## src/rtl/alu_writeback_stage.sv

```systemverilog
// alu_writeback_stage
//   Execute/writeback stage behind ARM_ALU. Each accepted ALU op is held in a
//   2-entry elastic buffer (head/tail) with valid/ready handshakes on both
//   sides. The stage also owns the architectural NZCV register and resolves
//   the ARM condition code of each op when it is accepted, so B.cond decisions
//   travel with the result.
//
// Ports
//   clk, rst_n     : single rising-edge clock, synchronous active-low reset
//   in_valid/ready : upstream handshake; ready depends on stored count only
//   in_f           : ALU result
//   in_status      : ALU status, [3]=N [2]=Z [1]=C [0]=V
//   in_set_flags   : op writes NZCV
//   in_we, in_rd   : register write request and destination index
//   in_is_bcond    : op is a conditional branch
//   in_cond        : ARM condition code
//   out_valid/ready: downstream handshake for the head entry
//   out_f, out_rd  : head result and destination
//   out_we         : head write enable, already cleared for the zero register
//   out_take       : head branch taken
//   flags          : architectural NZCV
module alu_writeback_stage #(
  parameter int DATA_W   = 64,
  parameter int RD_W     = 5,
  parameter int ZERO_REG = 31
) (
  input  logic              clk,
  input  logic              rst_n,
  input  logic              in_valid,
  output logic              in_ready,
  input  logic [DATA_W-1:0] in_f,
  input  logic [3:0]        in_status,
  input  logic              in_set_flags,
  input  logic              in_we,
  input  logic [RD_W-1:0]   in_rd,
  input  logic              in_is_bcond,
  input  logic [3:0]        in_cond,
  output logic              out_valid,
  input  logic              out_ready,
  output logic [DATA_W-1:0] out_f,
  output logic [RD_W-1:0]   out_rd,
  output logic              out_we,
  output logic              out_take,
  output logic [3:0]        flags
);

  // ARM condition evaluation against an NZCV nibble.
  function automatic logic cond_true(input logic [3:0] cond, input logic [3:0] nzcv);
    logic n, z, c, v;
    logic base;
    n = nzcv[3];
    z = nzcv[2];
    c = nzcv[1];
    v = nzcv[0];
    case (cond[3:1])
      3'b000:  base = z;
      3'b001:  base = c;
      3'b010:  base = n;
      3'b011:  base = v;
      3'b100:  base = c & ~z;
      3'b101:  base = (n == v);
      3'b110:  base = ~z & (n == v);
      default: base = 1'b1;
    endcase
    // Odd codes invert the even condition, except 1111 which is also "always".
    if (cond[0] && (cond[3:1] != 3'b111)) begin
      base = ~base;
    end
    return base;
  endfunction

  logic [1:0]        count;
  logic [DATA_W-1:0] head_f,    tail_f;
  logic [RD_W-1:0]   head_rd,   tail_rd;
  logic              head_we,   tail_we;
  logic              head_take, tail_take;

  logic push;
  logic pop;
  logic new_we;
  logic new_take;

  assign in_ready  = (count != 2'd2);
  assign out_valid = (count != 2'd0);
  assign push      = in_valid && in_ready;
  assign pop       = out_valid && out_ready;

  // Condition uses flags before this op's own update, so a flag-setting op
  // pushed one cycle earlier is already visible here without any bypass.
  assign new_take = in_is_bcond && cond_true(in_cond, flags);
  assign new_we   = in_we && (in_rd != RD_W'(ZERO_REG));

  assign out_f    = head_f;
  assign out_rd   = head_rd;
  assign out_we   = head_we;
  assign out_take = head_take;

  // Buffer update: head changes only when a new op or the tail moves into it,
  // so an emptied buffer keeps showing the last popped entry.
  always_ff @(posedge clk) begin
    if (!rst_n) begin
      count     <= 2'd0;
      flags     <= 4'b0000;
      head_f    <= '0;
      head_rd   <= '0;
      head_we   <= 1'b0;
      head_take <= 1'b0;
      tail_f    <= '0;
      tail_rd   <= '0;
      tail_we   <= 1'b0;
      tail_take <= 1'b0;
    end else begin
      if (push && in_set_flags) begin
        flags <= in_status;
      end
      case (count)
        2'd0: begin
          if (push) begin
            head_f    <= in_f;
            head_rd   <= in_rd;
            head_we   <= new_we;
            head_take <= new_take;
            count     <= 2'd1;
          end
        end
        2'd1: begin
          if (push && pop) begin
            head_f    <= in_f;
            head_rd   <= in_rd;
            head_we   <= new_we;
            head_take <= new_take;
          end else if (push) begin
            tail_f    <= in_f;
            tail_rd   <= in_rd;
            tail_we   <= new_we;
            tail_take <= new_take;
            count     <= 2'd2;
          end else if (pop) begin
            count     <= 2'd0;
          end
        end
        default: begin
          // Full: no push possible, a pop promotes the tail.
          if (pop) begin
            head_f    <= tail_f;
            head_rd   <= tail_rd;
            head_we   <= tail_we;
            head_take <= tail_take;
            count     <= 2'd1;
          end
        end
      endcase
    end
  end

endmodule

```

## config.mk

```make
export PLATFORM = ihp-sg13g2
export DESIGN_NAME = alu_writeback_stage
export DESIGN_NICKNAME = d
export VERILOG_FILES = /design/src/rtl/alu_writeback_stage.sv
export SDC_FILE = /design/constraint.sdc
export NUM_CORES = 1
export LEC_CHECK = 0
export BUFFER_PORTS_ARGS = -buffer_cell sg13g2_buf_2
export CAP_MARGIN = 5
export CORE_MARGIN = 18
export CORE_UTILIZATION = 60
export CTS_CLUSTER_DIAMETER = 40
export CTS_CLUSTER_SIZE = 4
export DETAILED_ROUTE_END_ITERATION = 6
export GPL_TIMING_DRIVEN = 0
export HOLD_SLACK_MARGIN = 0.03
export MAX_ROUTING_LAYER = Metal4
export PLACE_DENSITY = 0.95
export SLEW_MARGIN = 40
export SYNTH_ARGS = -nofsm -noshare
export SYNTH_HDL_FRONTEND = slang
export SYNTH_SLANG_ARGS = --single-unit
```

## constraint.sdc

```tcl
create_clock -name clk -period 3.05 [get_ports clk]
set_clock_uncertainty 0.2 [all_clocks]
set_input_delay 0.61 -clock clk [delete_from_list [all_inputs] [get_ports clk]]
set_output_delay 0.61 -clock clk [all_outputs]
set_load 0.005 [all_outputs]
```

==> Word level (Yosys, flattened, before mapping) <==
Cells that the tools add are included.
{ "classes": {"eq_ne": 15, "mux": 24, "n_bitwise": 5, "n_reduce_logical": 14} }
{ "ops": {"columns": ["op", "count"], "rows": [
  ["64-bit 2-to-1 mux", 3],
  ["64-bit one-hot mux with 2 select lines", 1],
  ["5-bit 2-to-1 mux", 3],
  ["2-bit 2-to-1 mux", 5],
  ["5-bit one-hot mux with 2 select lines", 1],
  ["3-bit equality test (second input constant)", 3],
  ["2-bit inequality test (second input constant)", 4],
  ["1-bit logical AND", 7],
  ["1-bit 2-to-1 mux", 7],
  ["1-bit one-hot mux with 7 select lines", 1],
  ["3-bit by 2-bit equality test with 1-bit output (second input constant)", 2],
  ["3-bit inequality test (second input constant)", 2],
  ["3-bit AND reduction", 2],
  ["5-bit inequality test (second input constant)", 1],
  ["1-bit one-hot mux with 2 select lines", 2],
  ["2-bit one-hot mux with 2 select lines", 1],
  ["4-bit AND reduction", 1],
  ["3-bit by 1-bit equality test with 1-bit output (second input constant)", 1],
  ["3-bit logical NOT", 1],
  ["1-bit NOT", 3],
  ["3-bit nonzero test", 1],
  ["1-bit bitwise AND", 2],
  ["2-bit by 1-bit equality test with 1-bit output (second input constant)", 1],
  ["2-bit logical NOT", 1],
  ["other kinds (2)", 2]
]} }
{ "totals": {"register_bits": 148, "inputBits": 84, "out_inout_bits": 77, "elab_cells": 68} }

==> Logic depth before layout (Yosys ltp) <==
Gate-level depths: netlist of the first run.
{ "logic_depth": {"depth_word": 8, "depth_mapped": 9, "depth_no_buf": 6} }

==> Worst setup path after synthesis of the first run <==
Ideal clock, no wire load.
{ "synth_path": {"path_type": "input -> register", "start": "input in_cond[1]", "end": "register head_take (netlist: out_take)", "setup_ps": 129, "t_arrival_ps": 1292, "required_time_ps": 2721, "path_slack_ps": 1428, "cell_stages": 6, "n_path_buf": 1, "cell_sequence": "buf_8 > mux2_1 > a221oi_1 > mux2_1 > nand3b_1 > o21ai_1"} }
{ "synth_between": {"elab_chain_cells": 7, "elab_cells_between_ends": 16, "cone_classes": "7 x eq/ne; 5 x mux; 1 x bitwise; 3 x reduce/logical"} }
{ "synth_rtl": {"columns": ["element", "line", "rtl"], "rows": [
  ["start, declared", "37", "input logic [3:0] in_cond,"],
  ["3-bit equality test (tied with other cells)", "55", "case (cond[3:1])"],
  ["1-bit one-hot mux with 7 select lines", "55", null],
  ["1-bit NOT", "67", "base = ~base;"],
  ["1-bit 2-to-1 mux (*)", "66", "if (cond[0] && (cond[3:1] != 3'b111)) begin"],
  ["1-bit logical AND (*)", "90", "assign new_take = in_is_bcond && cond_true(in_cond, flags);"],
  ["1-bit 2-to-1 mux, on equally long branches", "127, 118", null],
  ["1-bit one-hot mux with 2 select lines (*)", "116", "case (count)"],
  ["end signal, assigned", "122", "head_take <= new_take;"],
  ["end signal, assigned", "131", "head_take <= new_take;"],
  ["end signal, assigned", "148", "head_take <= tail_take;"],
  ["end, declared", "76", "logic head_take, tail_take;"]
]} }
Every way passes the cells marked *; elsewhere a longest branch is shown, timed or not. The select of a mux whose other input is x is not followed.
A chain may end at the register's enable or synchronous reset.

==> Worst setup path in the final report of the first run <==
{ "layout_path": {"start": "input in_valid", "end": "register head_f[50] (netlist: out_f[50])"} }
{ "layout_between": {"elab_chain_cells": 4, "elab_cells_between_ends": 5, "cone_classes": "2 x eq/ne; 3 x reduce/logical"} }
{ "layout_rtl": {"columns": ["element", "line", "rtl"], "rows": [
  ["start, declared", "29", "input logic in_valid,"],
  ["1-bit logical AND (*)", "85", "assign push = in_valid && in_ready;"],
  ["1-bit logical AND", "127", "if (push && pop) begin"],
  ["2-bit inequality test (no source line)", null, null],
  ["3-bit AND reduction (no source line) (*)", null, null],
  ["end signal, assigned", "119", "head_f <= in_f;"],
  ["end signal, assigned", "128", "head_f <= in_f;"],
  ["end signal, assigned", "145", "head_f <= tail_f;"],
  ["end, declared", "73", "logic [DATA_W-1:0] head_f, tail_f;"]
]} }
Every way passes the cells marked *; elsewhere a longest branch is shown, timed or not.

==> Implementation_results.wiki, run 1 <==
{| class="wikitable"
! Metric !! Value
|-
| Leakage || 355 nW
|-
| Number of well taps || 0
|-
| Sequential area share after synthesis || 55.3%
|-
| Port bufs || 158
|-
| Unrepaired setup endpoints after global routing || false
|-
| Worst vdd ir || 0.00649 V
|-
| Vert. Die Dim || 184 um
|-
| Metal4 wire length || 2520 um
|-
| Die ar. || 33800 sq um
|-
| Hold buffer count at CTS || 0
|-
| Routability-driven placement congestion ratio || 0.657
|-
| Vias per Instance || 5.77
|-
| Floorplan die width || 184 um
|-
| Nature of the critical path startpoint || input pin
|-
| Fraction of synthesized cell area taken by the top area cell type || 55.3%
|-
| Critical path class || input pin to flip-flop
|-
| Primary flip-flop cell chosen by synthesis mapping || sg13g2_dfrbpq_1
|-
| Pin slew with the least headroom to its limit || 0.308 ns
|-
| Gr usage total || 18.6%
|-
| Biggest area consumer among synthesized cells || sg13g2_dfrbpq_1
|-
| Reported max-cap violation count || 0
|-
| Max-slew headroom || 87.7%
|-
| HP Start || tail_rd[1]
|-
| CP max stage delay || 0.26 ns
|-
| Top cells by instance count after synthesis || 215 x sg13g2_a21oi_1, 149 x sg13g2_nand2_1, 148 x sg13g2_dfrbpq_1, 141 x sg13g2_nor2_1, 69 x sg13g2_and2_1
|-
| Post-CTS Setup Repair Bufs || 0
|-
| Row count || 38
|-
| Final nets || 1340
|-
| Top cell family by delay on the critical path || buffers and inverters
|-
| Per-instance average area after synthesis || 15.6 sq um
|-
| Number of H-tree levels || 5
|-
| Antenna cell count || 0
|-
| Post-cts resize count || 0
|-
| Reg-to-reg slack, setup || 1.16 ns
|-
| Initial DRC count || 605
|-
| Netlist Area Pre-Place || 13100 sq um
|-
| Number of CTS-inserted buffers || 49
|-
| Routed wl Metal3 || 13300 um
|-
| Synth top area cells || sg13g2_dfrbpq_1 55%, sg13g2_a21oi_1 15%, sg13g2_nand2_1 8.3%
|-
| Flip-flop and latch count after synthesis || 148
|-
| Crit path buf inv count || 6
|-
| First-pass GRT wire length || 51700 um
|-
| CP cell instances || buf_2, nor2_1, a21o_1, buf_4, buf_8, buf_1, buf_4, buf_1, a21oi_1, nor2_1
|-
| Hold violation count in the final report || 0
|-
| Req. time, crit path || 3.08 ns
|-
| Final Routed Wirelength || 33500 um
|-
| DP Cell Count || 1205
|-
| Final antenna-violating net count || 0
|-
| Setup violators final || 0
|-
| Critical register-to-register path startpoint || count[1]
|-
| Data arrival time at the worst-slack endpoint || 1.99 ns
|-
| Capture endpoint of the worst hold path || tail_rd[1]
|-
| Crit path from || in_valid
|-
| Final count of pins violating max slew || 0
|-
| Final global-route overflow total || 0
|-
| Failing checks || fanout limit
|-
| Worst r2r path cells || 10
|-
| Initial antenna violation count || 0
|-
| Number of placed I/O pins || 161
|-
| Critical path capture point type || flip-flop
|-
| Count of distinct cell types in the synthesized netlist || 28
|-
| DRT Pass-1 Iters || 5
|-
| Hold path depth || 2
|-
| Synthesis-to-finish area growth || 34.5%
|-
| Syn Inst Count || 838
|-
| Place WS || 0.751 ns
|-
| Average wire per cell in the routed design || 26.4 um
|-
| Status || complete, but fails checks
|-
| Reg-to-Reg End || out_f[50]
|-
| Final total negative setup slack || 0 ns
|-
| Clock period minus worst slack || 1.96 ns
|-
| Worst Setup Slack, final || 1.09 ns
|-
| Final clock period utilization by the worst path || 64.2%
|-
| Vias in the first global route || 7299
|-
| Number of max-fanout violations in the final report || 1
|-
| Clock insertion delay at the later pin of the skew report || 0.37 ns
|-
| Synthesis Warnings || 1
|-
| Metal2 Wirelength || 17700 um
|-
| Power per cell area || 306 nW/um^2
|-
| Buffers from clock root to sink, at most || 3
|-
| Maximum fanout count along the critical path || 8
|-
| Clk pin slew, worst setup/hold paths || 0.03 ns
|-
| Worst-case hold slack || 0.0961 ns
|-
| Area of the core || 21200 sq um
|-
| Sinks on Clock Net || 148
|-
| Share of final-layout standard cells stronger than drive strength 1 || 19.8%
|-
| Final HPWL DP || 23900 um
|-
| Cell Count, Final, Fillers Out || 1266
|-
| Number of vias after detailed routing || 7311
|-
| Worst min path class || flip-flop to flip-flop
|-
| Maximum clock frequency || 0.511 GHz
|-
| Total power after layout || 5.39 mW
|-
| Fillcell total || 774
|-
| Root buffer selected by CTS || sg13g2_buf_8
|-
| Initial core utilization || 61.9%
|-
| Clock tree from TritonCTS || done
|-
| Critical-path cell with the highest stage delay || sg13g2_buf_1
|-
| Leading cell type by number of instances after synthesis || sg13g2_a21oi_1
|-
| DRC errors left || 0
|-
| Largest net degree at the start of global routing || 17
|}
registers in the layout, indices dropped and copies added, names as in the netlist:
| register | cells |
|---|---|
| tail_f | 64 |
| tail_rd | 5 |
| out_f | 64 |
| out_rd | 5 |
| out_we | 1 |
| tail_we | 1 |
| flags | 4 |
| out_take | 1 |
| count | 2 |
| tail_take | 1 |
worst max path at each step:
stage,to,slack (ns),depth (start not counted)
after global routing,out_f[50],1.0,10
after detailed placement,out_f[56],0.75,10
final,out_f[50],1.09,10
after global placement,tail_take,1.26,6
after CTS,out_f[50],1.10,10
after floorplan,out_take,1.43,6
cell usage in the layout, fill, tap and decap left out, types with 3 or more instances in the layout:
master	count
sg13g2_a21oi_1	215
sg13g2_buf_2	186
sg13g2_nand2_1	149
sg13g2_dfrbpq_1	148
sg13g2_tiehi	148
sg13g2_nor2_1	141
sg13g2_buf_1	88
sg13g2_and2_1	69
sg13g2_buf_8	37
sg13g2_inv_1	16
sg13g2_buf_16	16
sg13g2_buf_4	9
sg13g2_nand2b_1	7
sg13g2_o21ai_1	7
sg13g2_nor2b_1	5
sg13g2_nand3_1	4
sg13g2_nor3_1	3
sg13g2_mux2_1	3
cell families (layout without fill, tap and decap cells):
logic type      count (synthesis)  after routing  share of synthesized area, %
xor+xnor                        1              1                         0.111
flops                         148            148                          55.3
other cells                     1            148                        0.0554
buf+inv                        72            353                          5.32
simple gates                  387            387                          22.9
compound gates                225            225                          15.7
mux                             4              4                         0.568
routing by layer:
metal,share of wire (%),global-route usage [%],vias to the layer above
Metal4,7.5,0.852,0
Metal2,53,36.2,3362
Metal5,0,-,-
Metal3,40,18.7,391
Metal1,-,-,3558
power by group:
part	switching (mW)	internal [mW]	total (mW)
Clock	0.693	1.57	2.26
Sequential	0.0295	2.73	2.76
Combinational	0.216	0.152	0.367
per-stage QoR:
stage	util, %	cell area (sq um)
final	83.2	17600
after global routing	83.2	17600
after CTS	83.2	17600
after detailed placement	75.8	16100
after global placement	73.7	15600
after floorplan	-	14200
area by class of cell:
type / count / area [sq um] / area share (%)
Buffer: 67 / 668 / 3.79
Timing Repair Buffer: 220 / 1880 / 10.7
Multi-Input combinational cell: 617 / 5150 / 29.2
Sequential cell: 148 / 7250 / 41.1
Inverter: 5 / 29.0 / 0.165
Tie cell: 148 / 1070 / 6.10
Clock buffer: 49 / 1500 / 8.54
Clock inverter: 12 / 65.3 / 0.371
worst register-to-register path: stages (launching register included):
cell	delay, ns
sg13g2_dfrbpq_1	0.17
sg13g2_buf_4	0.10
sg13g2_or2_1	0.09
sg13g2_a21o_1	0.10
sg13g2_buf_4	0.12
sg13g2_buf_8	0.09
sg13g2_buf_1	0.26
sg13g2_buf_4	0.20
sg13g2_buf_1	0.20
sg13g2_a21oi_1	0.14
sg13g2_nor2_1	0.10
(Power assumes the default switching activity.)
==> run 2: changes to the inputs <==
- CORE_UTILIZATION: 60 -> 55
- PLACE_DENSITY: 0.95 -> 0.9
- clock period: 3.05 -> 2.01 ns (I/O delays scaled with it)
==> Implementation_results.wiki, run 2 (same netlist as run 1, synthesis figures left out) <==
{| class="wikitable"
! Metric !! Value
|-
| Part of the total power dissipated in sequential elements || 50.5% (-0.8 points)
|-
| Maximum fanout count along the critical path || 8 (unchanged)
|-
| First-pass GRT wire length || 52700 um (+1.9%)
|-
| Worst vdd ir || 0.00968 V (+49%)
|-
| Root buffer selected by CTS || sg13g2_buf_8
|-
| Setup violators final || 0 (unchanged)
|-
| Number of max-fanout violations in the final report || 1 (unchanged)
|-
| Final clock period utilization by the worst path || 88.6%
|-
| Largest net degree at the start of global routing || 17 (unchanged)
|-
| Status || complete, but fails checks
|-
| DP Cell Count || 1205 (unchanged)
|-
| Average wire per cell in the routed design || 25.7 um (-3.0%)
|-
| Die ar. || 36200 sq um (+7.3%)
|-
| Final Routed Wirelength || 34300 um (+2.5%)
|-
| Data arrival time at the worst-slack endpoint || 1.81 ns (-0.18 ns)
|-
| Metal2 usage in global routing || 34.2% (-2.0 points)
|-
| Synthesis-to-finish area growth || 43.5%
|-
| Internal Pwr Total || 6.83 mW (+53%)
|-
| Initial antenna violation count || 0 (unchanged)
|-
| Reported max-cap violation count || 0 (unchanged)
|-
| Hold violation count in the final report || 0 (unchanged)
|-
| Number of placed I/O pins || 161 (unchanged)
|-
| Number of H-tree levels || 5 (unchanged)
|-
| Failing checks || fanout limit
|-
| Area of the core || 23300 sq um (+10%)
|-
| Maximum clock frequency || 0.561 GHz
|-
| Final count of pins violating max slew || 0 (unchanged)
|-
| Initial DRC count || 567 (-6.3%)
|-
| Metal3 layer usage reported by global route || 17.7% (-1.1 points)
|-
| Floorplan die width || 190 um (+3.6%)
|-
| Worst min path class || input pin to flip-flop
|-
| Vias per Instance || 5.58 (-3.3%)
|-
| Most common cell after layout, fill and taps aside || sg13g2_a21oi_1
|-
| Placed standard-cell area || 16100 sq um (unchanged)
|-
| Vias in the first global route || 7685 (+5.3%)
|-
| Switching power summed over all nets || 1.47 mW (+57%)
|-
| Place WS || -0.0799 ns (-0.831 ns)
|-
| Initial core utilization || 56.2% (-5.7 points)
|-
| Req. time, crit path || 2.04 ns (-1.04 ns)
|-
| Crit path buf inv count || 6 (unchanged)
|-
| Row count || 40 (+5.3%)
|-
| Antenna cell count || 0 (unchanged)
|-
| Critical path capture point type || flip-flop
|-
| Vert. Die Dim || 190 um (+3.6%)
|-
| Unrepaired setup endpoints after global routing || false
|-
| Number of CTS-inserted buffers || 49 (unchanged)
|-
| CP cell instances || buf_4, or2_1, a21o_1, buf_4, buf_8, buf_2, buf_4, buf_1, a21oi_1, nor2_1
|-
| Cell repeated most along the worst path || sg13g2_buf_4
|-
| Fillcell total || 878 (+13%)
|-
| Max-slew headroom || 89.6% (+1.8 points)
|-
| Commonest cells after routing, fill and taps aside || 215 x sg13g2_a21oi_1, 187 x sg13g2_buf_2, 149 x sg13g2_nand2_1, 148 x sg13g2_dfrbpq_1, 148 x sg13g2_tiehi
|-
| Worst Setup Slack, final || 0.229 ns (-0.865 ns)
|-
| Clock period minus worst slack || 1.78 ns
|-
| Power per cell area || 442 nW/um^2 (+44%)
|-
| Final non-filler cell area || 18800 sq um (+6.7%)
|-
| Nature of the critical path startpoint || flip-flop
|-
| Final global-route overflow total || 0 (unchanged)
|-
| Total power after layout || 8.30 mW (+54%)
|-
| Final antenna-violating net count || 0 (unchanged)
|-
| Critical-path cell with the highest stage delay || sg13g2_buf_2
|-
| Share of final-layout standard cells stronger than drive strength 1 || 18.8% (-0.99 points)
|-
| Share of total power consumed by net switching || 17.7% (+0.30 points)
|-
| Final nets || 1412 (+5.4%)
|-
| GR Util Metal4 || 0.961% (+0.11 points)
|-
| Busiest layer in global routing || Metal2
|-
| CP max stage delay || 0.19 ns (-0.07 ns)
|-
| DRC errors left || 0 (unchanged)
|-
| DRT Pass-1 Iters || 4 (-1)
|-
| Sinks on Clock Net || 148 (unchanged)
|-
| Critical path class || flip-flop to flip-flop
|-
| Clock insertion delay at the later pin of the skew report || 0.38 ns (about the same)
|-
| Final HPWL DP || 23200 um (-2.9%)
|-
| Pin slew with the least headroom to its limit || 0.261 ns (-0.0464 ns)
|-
| Number of well taps || 0 (unchanged)
|-
| Top cell family by delay on the critical path || buffers and inverters
|-
| Leakage || 438 nW (+24%)
|-
| Routability-driven placement congestion ratio || 0.659 (+0.41%)
|-
| Clock power frac || 41.7% (-0.2 points)
|-
| Cell Count, Final, Fillers Out || 1338 (+5.7%)
|-
| Buffers from clock root to sink, at most || 3 (unchanged)
|-
| Port bufs || 158 (unchanged)
|-
| Gate power share || 7.8% (+1.0 points)
|-
| Clock tree from TritonCTS || done
|-
| Gr usage total || 17.6% (-1.0 points)
|-
| Clk pin slew, worst setup/hold paths || 0.03 ns (about the same)
|-
| Number of vias after detailed routing || 7469 (+2.2%)
|}
-- run 2: cell types whose count changed in the layout (fill, tap and decap cells not counted) --
cell / before / now
sg13g2_buf_1: 88 / 87
sg13g2_buf_2: 186 / 187
sg13g2_dlygate4sd3_1: 0 / 72
-- run 2: final timing paths --
| kind | from | end | slack [ns] | cells past startpoint |
|---|---|---|---|---|
| worst min-delay path | in_f[38] | tail_f[38] | 0.05 | 3 |
| worst max-delay path | count[1] | out_f[40] | 0.23 | 10 |
| worst min register to register | tail_f[26] | tail_f[26] | 0.09 | 2 |
| worst max register to register | count[1] | out_f[40] | 0.23 | 10 |
-- run 2: power by group through the flow --
stage | registers, mW | clock network [mW] | logic [mW]
floorplan | 4.21 | 0 | 0.278
global placement | 4.22 | 0 | 0.488
detailed placement | 4.22 | 0 | 0.529
CTS | 4.19 | 3.45 | 0.626
global route | 4.20 | 3.62 | 0.709
finish | 4.19 | 3.46 | 0.648
-- run 2: per-layer routing --
layer   wire length (um)  share of wire (%)
Metal4              1980                5.8
Metal3             13700                 40
Metal2             18700                 54
Metal5                 0                  0
-- run 2: worst register-to-register path: cells and delay by family (launching register included) --
| family | cells | stage delay (ns) |
|---|---|---|
| AO/OA/AOI/OAI | 2 | 0.26 |
| buffers and inverters | 6 | 0.81 |
| flip-flops | 1 | 0.17 |
| AND/OR/NAND/NOR | 2 | 0.21 |
-- run 2: through the flow --
step	setup TNS, ns	hold slack, ns	util [%]
detailed placement	-1.67	0.0856	68.9
CTS	0	0.0311	80.7
global route	0	0.0411	80.7
finish	0	0.0471	80.7
floorplan	0	0.0654	-
global placement	0	0.0843	67.0
-- run 2: what timing repair did --
item / in CTS / in global routing
endpoints found under the hold margin: 74 / 0
hold buffers: 72 / 0
resized for setup: 0 / 1
endpoints found under the setup margin: 0 / 17
setup buffers: 0 / 0
-- run 2: final cells by class --
class	instances	area (sq um)	share of cell area (%)
flip-flops and latches	148	7250	38.6
clock buffers	49	1500	8.00
multi-input cells	617	5150	27.4
clock inverters	12	65.3	0.347
inverters	5	29.0	0.154
plain buffers	67	668	3.55
repair buffers	292	3060	16.3
tie cells	148	1070	5.71
==> run 3: changes to the inputs <==
==> constraint.sdc (replaced) <==
create_clock -name clk -period 2.01 [get_ports clk]
set_clock_uncertainty 0.2 [all_clocks]
set_input_delay 0.201 -clock clk [delete_from_list [all_inputs] [get_ports clk]]
set_output_delay 0.201 -clock clk [all_outputs]
set_load 0.005 [all_outputs]
==> Implementation_results.wiki, run 3 (same netlist as run 1, synthesis figures left out) <==
{| class="wikitable"
! Metric !! Value
|-
| Clock insertion delay at the later pin of the skew report || 0.37 ns (about the same)
|-
| Final count of pins violating max slew || 0 (unchanged)
|-
| Initial DRC count || 569 (+0.35%)
|-
| Final nets || 1421 (+0.64%)
|-
| Maximum clock frequency || 0.537 GHz (-4.4%)
|-
| Hold violation count in the final report || 0 (unchanged)
|-
| Reg-to-Reg End || tail_rd[3]
|-
| Largest net degree at the start of global routing || 17 (unchanged)
|-
| Reported max-cap violation count || 0 (unchanged)
|-
| Switching power summed over all nets || 1.47 mW (about the same)
|-
| Nature of the critical path startpoint || flip-flop
|-
| Routability-driven placement congestion ratio || 0.659 (unchanged)
|-
| Unrepaired setup endpoints after global routing || false
|-
| Worst r2r path cells || 10 (unchanged)
|-
| Cell Count, Final, Fillers Out || 1347 (+0.67%)
|-
| Buffers from clock root to sink, at most || 3 (unchanged)
|-
| Internal Pwr Total || 6.84 mW (+0.11%)
|-
| Total power after layout || 8.31 mW (about the same)
|-
| Number of well taps || 0 (unchanged)
|-
| Setup violators final || 0 (unchanged)
|-
| Sequential cell area || 7250 sq um (unchanged)
|-
| Average wire per cell in the routed design || 25.7 um (+0.18%)
|-
| Clock power frac || 41.6% (about the same)
|-
| Commonest cells after routing, fill and taps aside || 215 x sg13g2_a21oi_1, 190 x sg13g2_buf_2, 149 x sg13g2_nand2_1, 148 x sg13g2_dfrbpq_1, 148 x sg13g2_tiehi
|-
| Gr usage total || 17.8% (+0.18 points)
|-
| Number of max-fanout violations in the final report || 1 (unchanged)
|-
| Clock tree from TritonCTS || done
|-
| DRC errors left || 0 (unchanged)
|-
| Worst-case hold slack || 0.0726 ns (+0.0255 ns)
|-
| Req. time, crit path || 2.06 ns (+0.02 ns)
|-
| Multi-input combinational cell area || 5150 sq um (unchanged)
|-
| Metal2 usage in global routing || 34.8% (+0.64 points)
|-
| Vert. Die Dim || 190 um (unchanged)
|-
| CP cell instances || buf_4, inv_2, buf_2, and3_1, buf_2, buf_2, buf_2, nand2_1, a21oi_1, dlygate4sd3_1
|-
| HP Start || in_cond[0]
|-
| Gate power share || 7.9% (about the same)
|-
| Area of the core || 23300 sq um (unchanged)
|-
| Floorplan die width || 190 um (unchanged)
|-
| Hold path depth || 5 (+2)
|-
| GR Util Metal4 || 0.949% (-0.012 points)
|-
| Root buffer selected by CTS || sg13g2_buf_8
|-
| CP max stage delay || 0.39 ns (+0.20 ns)
|-
| First-pass GRT wire length || 53200 um (+0.97%)
|-
| Cell repeated most along the worst path || sg13g2_buf_2
|-
| Critical register-to-register path startpoint || count[1]
|-
| Final total negative setup slack || 0 ns (unchanged)
|-
| Reg-to-reg slack, setup || 0.15 ns (-0.08 ns)
|-
| Clock period minus worst slack || 1.86 ns (+0.0819 ns)
|-
| Worst vdd ir || 0.0104 V (+7.9%)
|-
| Failing checks || fanout limit
|-
| Clk pin slew, worst setup/hold paths || 0.03 ns (about the same)
|-
| Die ar. || 36200 sq um (unchanged)
|-
| Power per cell area || 438 nW/um^2 (-0.72%)
|-
| Initial core utilization || 56.2% (unchanged)
|-
| Vias in the first global route || 7697 (+0.16%)
|-
| Number of vias after detailed routing || 7531 (+0.83%)
|-
| Final clock period utilization by the worst path || 92.7% (+4.1 points)
|-
| Busiest layer in global routing || Metal2
|-
| Post-CTS Setup Repair Bufs || 0 (unchanged)
|-
| Antenna cell count || 0 (unchanged)
|-
| Max-slew headroom || 88.8% (-0.79 points)
|-
| Leakage || 434 nW (-0.93%)
|-
| Share of total power consumed by net switching || 17.7% (about the same)
|-
| Sinks on Clock Net || 148 (unchanged)
|-
| Final Routed Wirelength || 34600 um (+0.86%)
|-
| DRT Pass-1 Iters || 4 (unchanged)
|-
| Final global-route overflow total || 0 (unchanged)
|-
| Port bufs || 158 (unchanged)
|-
| DP Cell Count || 1205 (unchanged)
|-
| Critical path capture point type || flip-flop
|-
| Most common cell after layout, fill and taps aside || sg13g2_a21oi_1
|-
| Number of placed I/O pins || 161 (unchanged)
|-
| Final antenna-violating net count || 0 (unchanged)
|-
| Pin slew with the least headroom to its limit || 0.281 ns (+0.0197 ns)
|-
| Number of CTS-inserted buffers || 49 (unchanged)
|-
| Row count || 40 (unchanged)
|-
| Part of the total power dissipated in sequential elements || 50.5% (about the same)
|-
| Worst min path class || input pin to flip-flop
|-
| Final HPWL DP || 23200 um (unchanged)
|-
| Fillcell total || 858 (-2.3%)
|-
| Critical path class || flip-flop to flip-flop
|-
| Critical-path cell with the highest stage delay || sg13g2_dlygate4sd3_1
|-
| Number of H-tree levels || 5 (unchanged)
|-
| Initial antenna violation count || 0 (unchanged)
|-
| Share of the core filled with cells || 81.3% (+0.65 points)
|-
| Synthesis-to-finish area growth || 44.7%
|-
| Metal3 layer usage reported by global route || 17.6% (-0.038 points)
|-
| Vias per Instance || 5.59 (+0.16%)
|-
| Status || complete, but fails checks
|-
| Maximum fanout count along the critical path || 8 (unchanged)
|-
| Share of final-layout standard cells stronger than drive strength 1 || 18.9% (+0.097 points)
|-
| Capture endpoint of the worst hold path || out_take
|-
| Data arrival time at the worst-slack endpoint || 1.92 ns (+0.11 ns)
|}
run 3: changes by cell type in the layout (fill, tap and decap cells not counted):
| cell | before | now |
|---|---|---|
| sg13g2_dlygate4sd3_1 | 72 | 81 |
| sg13g2_buf_1 | 87 | 84 |
| sg13g2_buf_2 | 187 | 190 |
run 3: final cells by class:
| cell class | count | share of cell area, % |
|---|---|---|
| tie cells | 148 | 5.67 |
| clock inverters | 12 | 0.345 |
| clock buffers | 49 | 7.94 |
| flip-flops and latches | 148 | 38.3 |
| plain buffers | 67 | 3.52 |
| repair buffers | 301 | 17.0 |
| multi-input cells | 617 | 27.2 |
| inverters | 5 | 0.153 |
run 3: worst max-delay path by stage:
| stage | startpoint | end | slack, ns | depth (start not counted) |
|---|---|---|---|---|
| floorplan | in_cond[1] | out_take | 0.80 | 6 |
| global placement | in_cond[2] | tail_take | 0.61 | 6 |
| detailed placement | in_valid | out_f[52] | 0.12 | 10 |
| CTS | count[1] | tail_take | 0.06 | 10 |
| global route | count[1] | tail_rd[3] | 0.04 | 10 |
| finish | count[1] | tail_rd[3] | 0.15 | 10 |
run 3: per-stage QoR:
stage,area [sq um],worst slack (ns)
2_1_floorplan,14200,0.797
3_3_place_gp,15600,0.614
3_5_place_dp,16100,0.121
4_1_cts,18900,0.0552
5_1_grt,18900,0.0448
6_report,18900,0.147
run 3: routing by layer:
layer / part of all wire (%) / routed length (um)
Metal5: 0 / 0
Metal4: 6.0 / 2080
Metal3: 39 / 13600
Metal2: 55 / 19000
run 3: worst max-delay path, delay by kind of cell, from the launching register on:
| family | cells | cell delay, ns |
|---|---|---|
| buf+inv | 7 | 1.05 |
| simple gates | 2 | 0.22 |
| flops | 1 | 0.16 |
| compound gates | 1 | 0.10 |
run 3: repair_timing:
| action | in CTS | in global routing |
|---|---|---|
| hold endpoints to repair | 148 | 0 |
| hold buffers | 81 | 0 |
| setup endpoints to repair | 0 | 20 |
| resized for setup | 0 | 4 |
run 3: power by group through the flow:
stage	Sequential, mW	Combinational (mW)	Clock (mW)
after floorplan	4.21	0.278	0
after global placement	4.22	0.488	0
after detailed placement	4.22	0.529	0
after CTS	4.19	0.635	3.45
after global routing	4.20	0.721	3.62
final	4.19	0.660	3.46
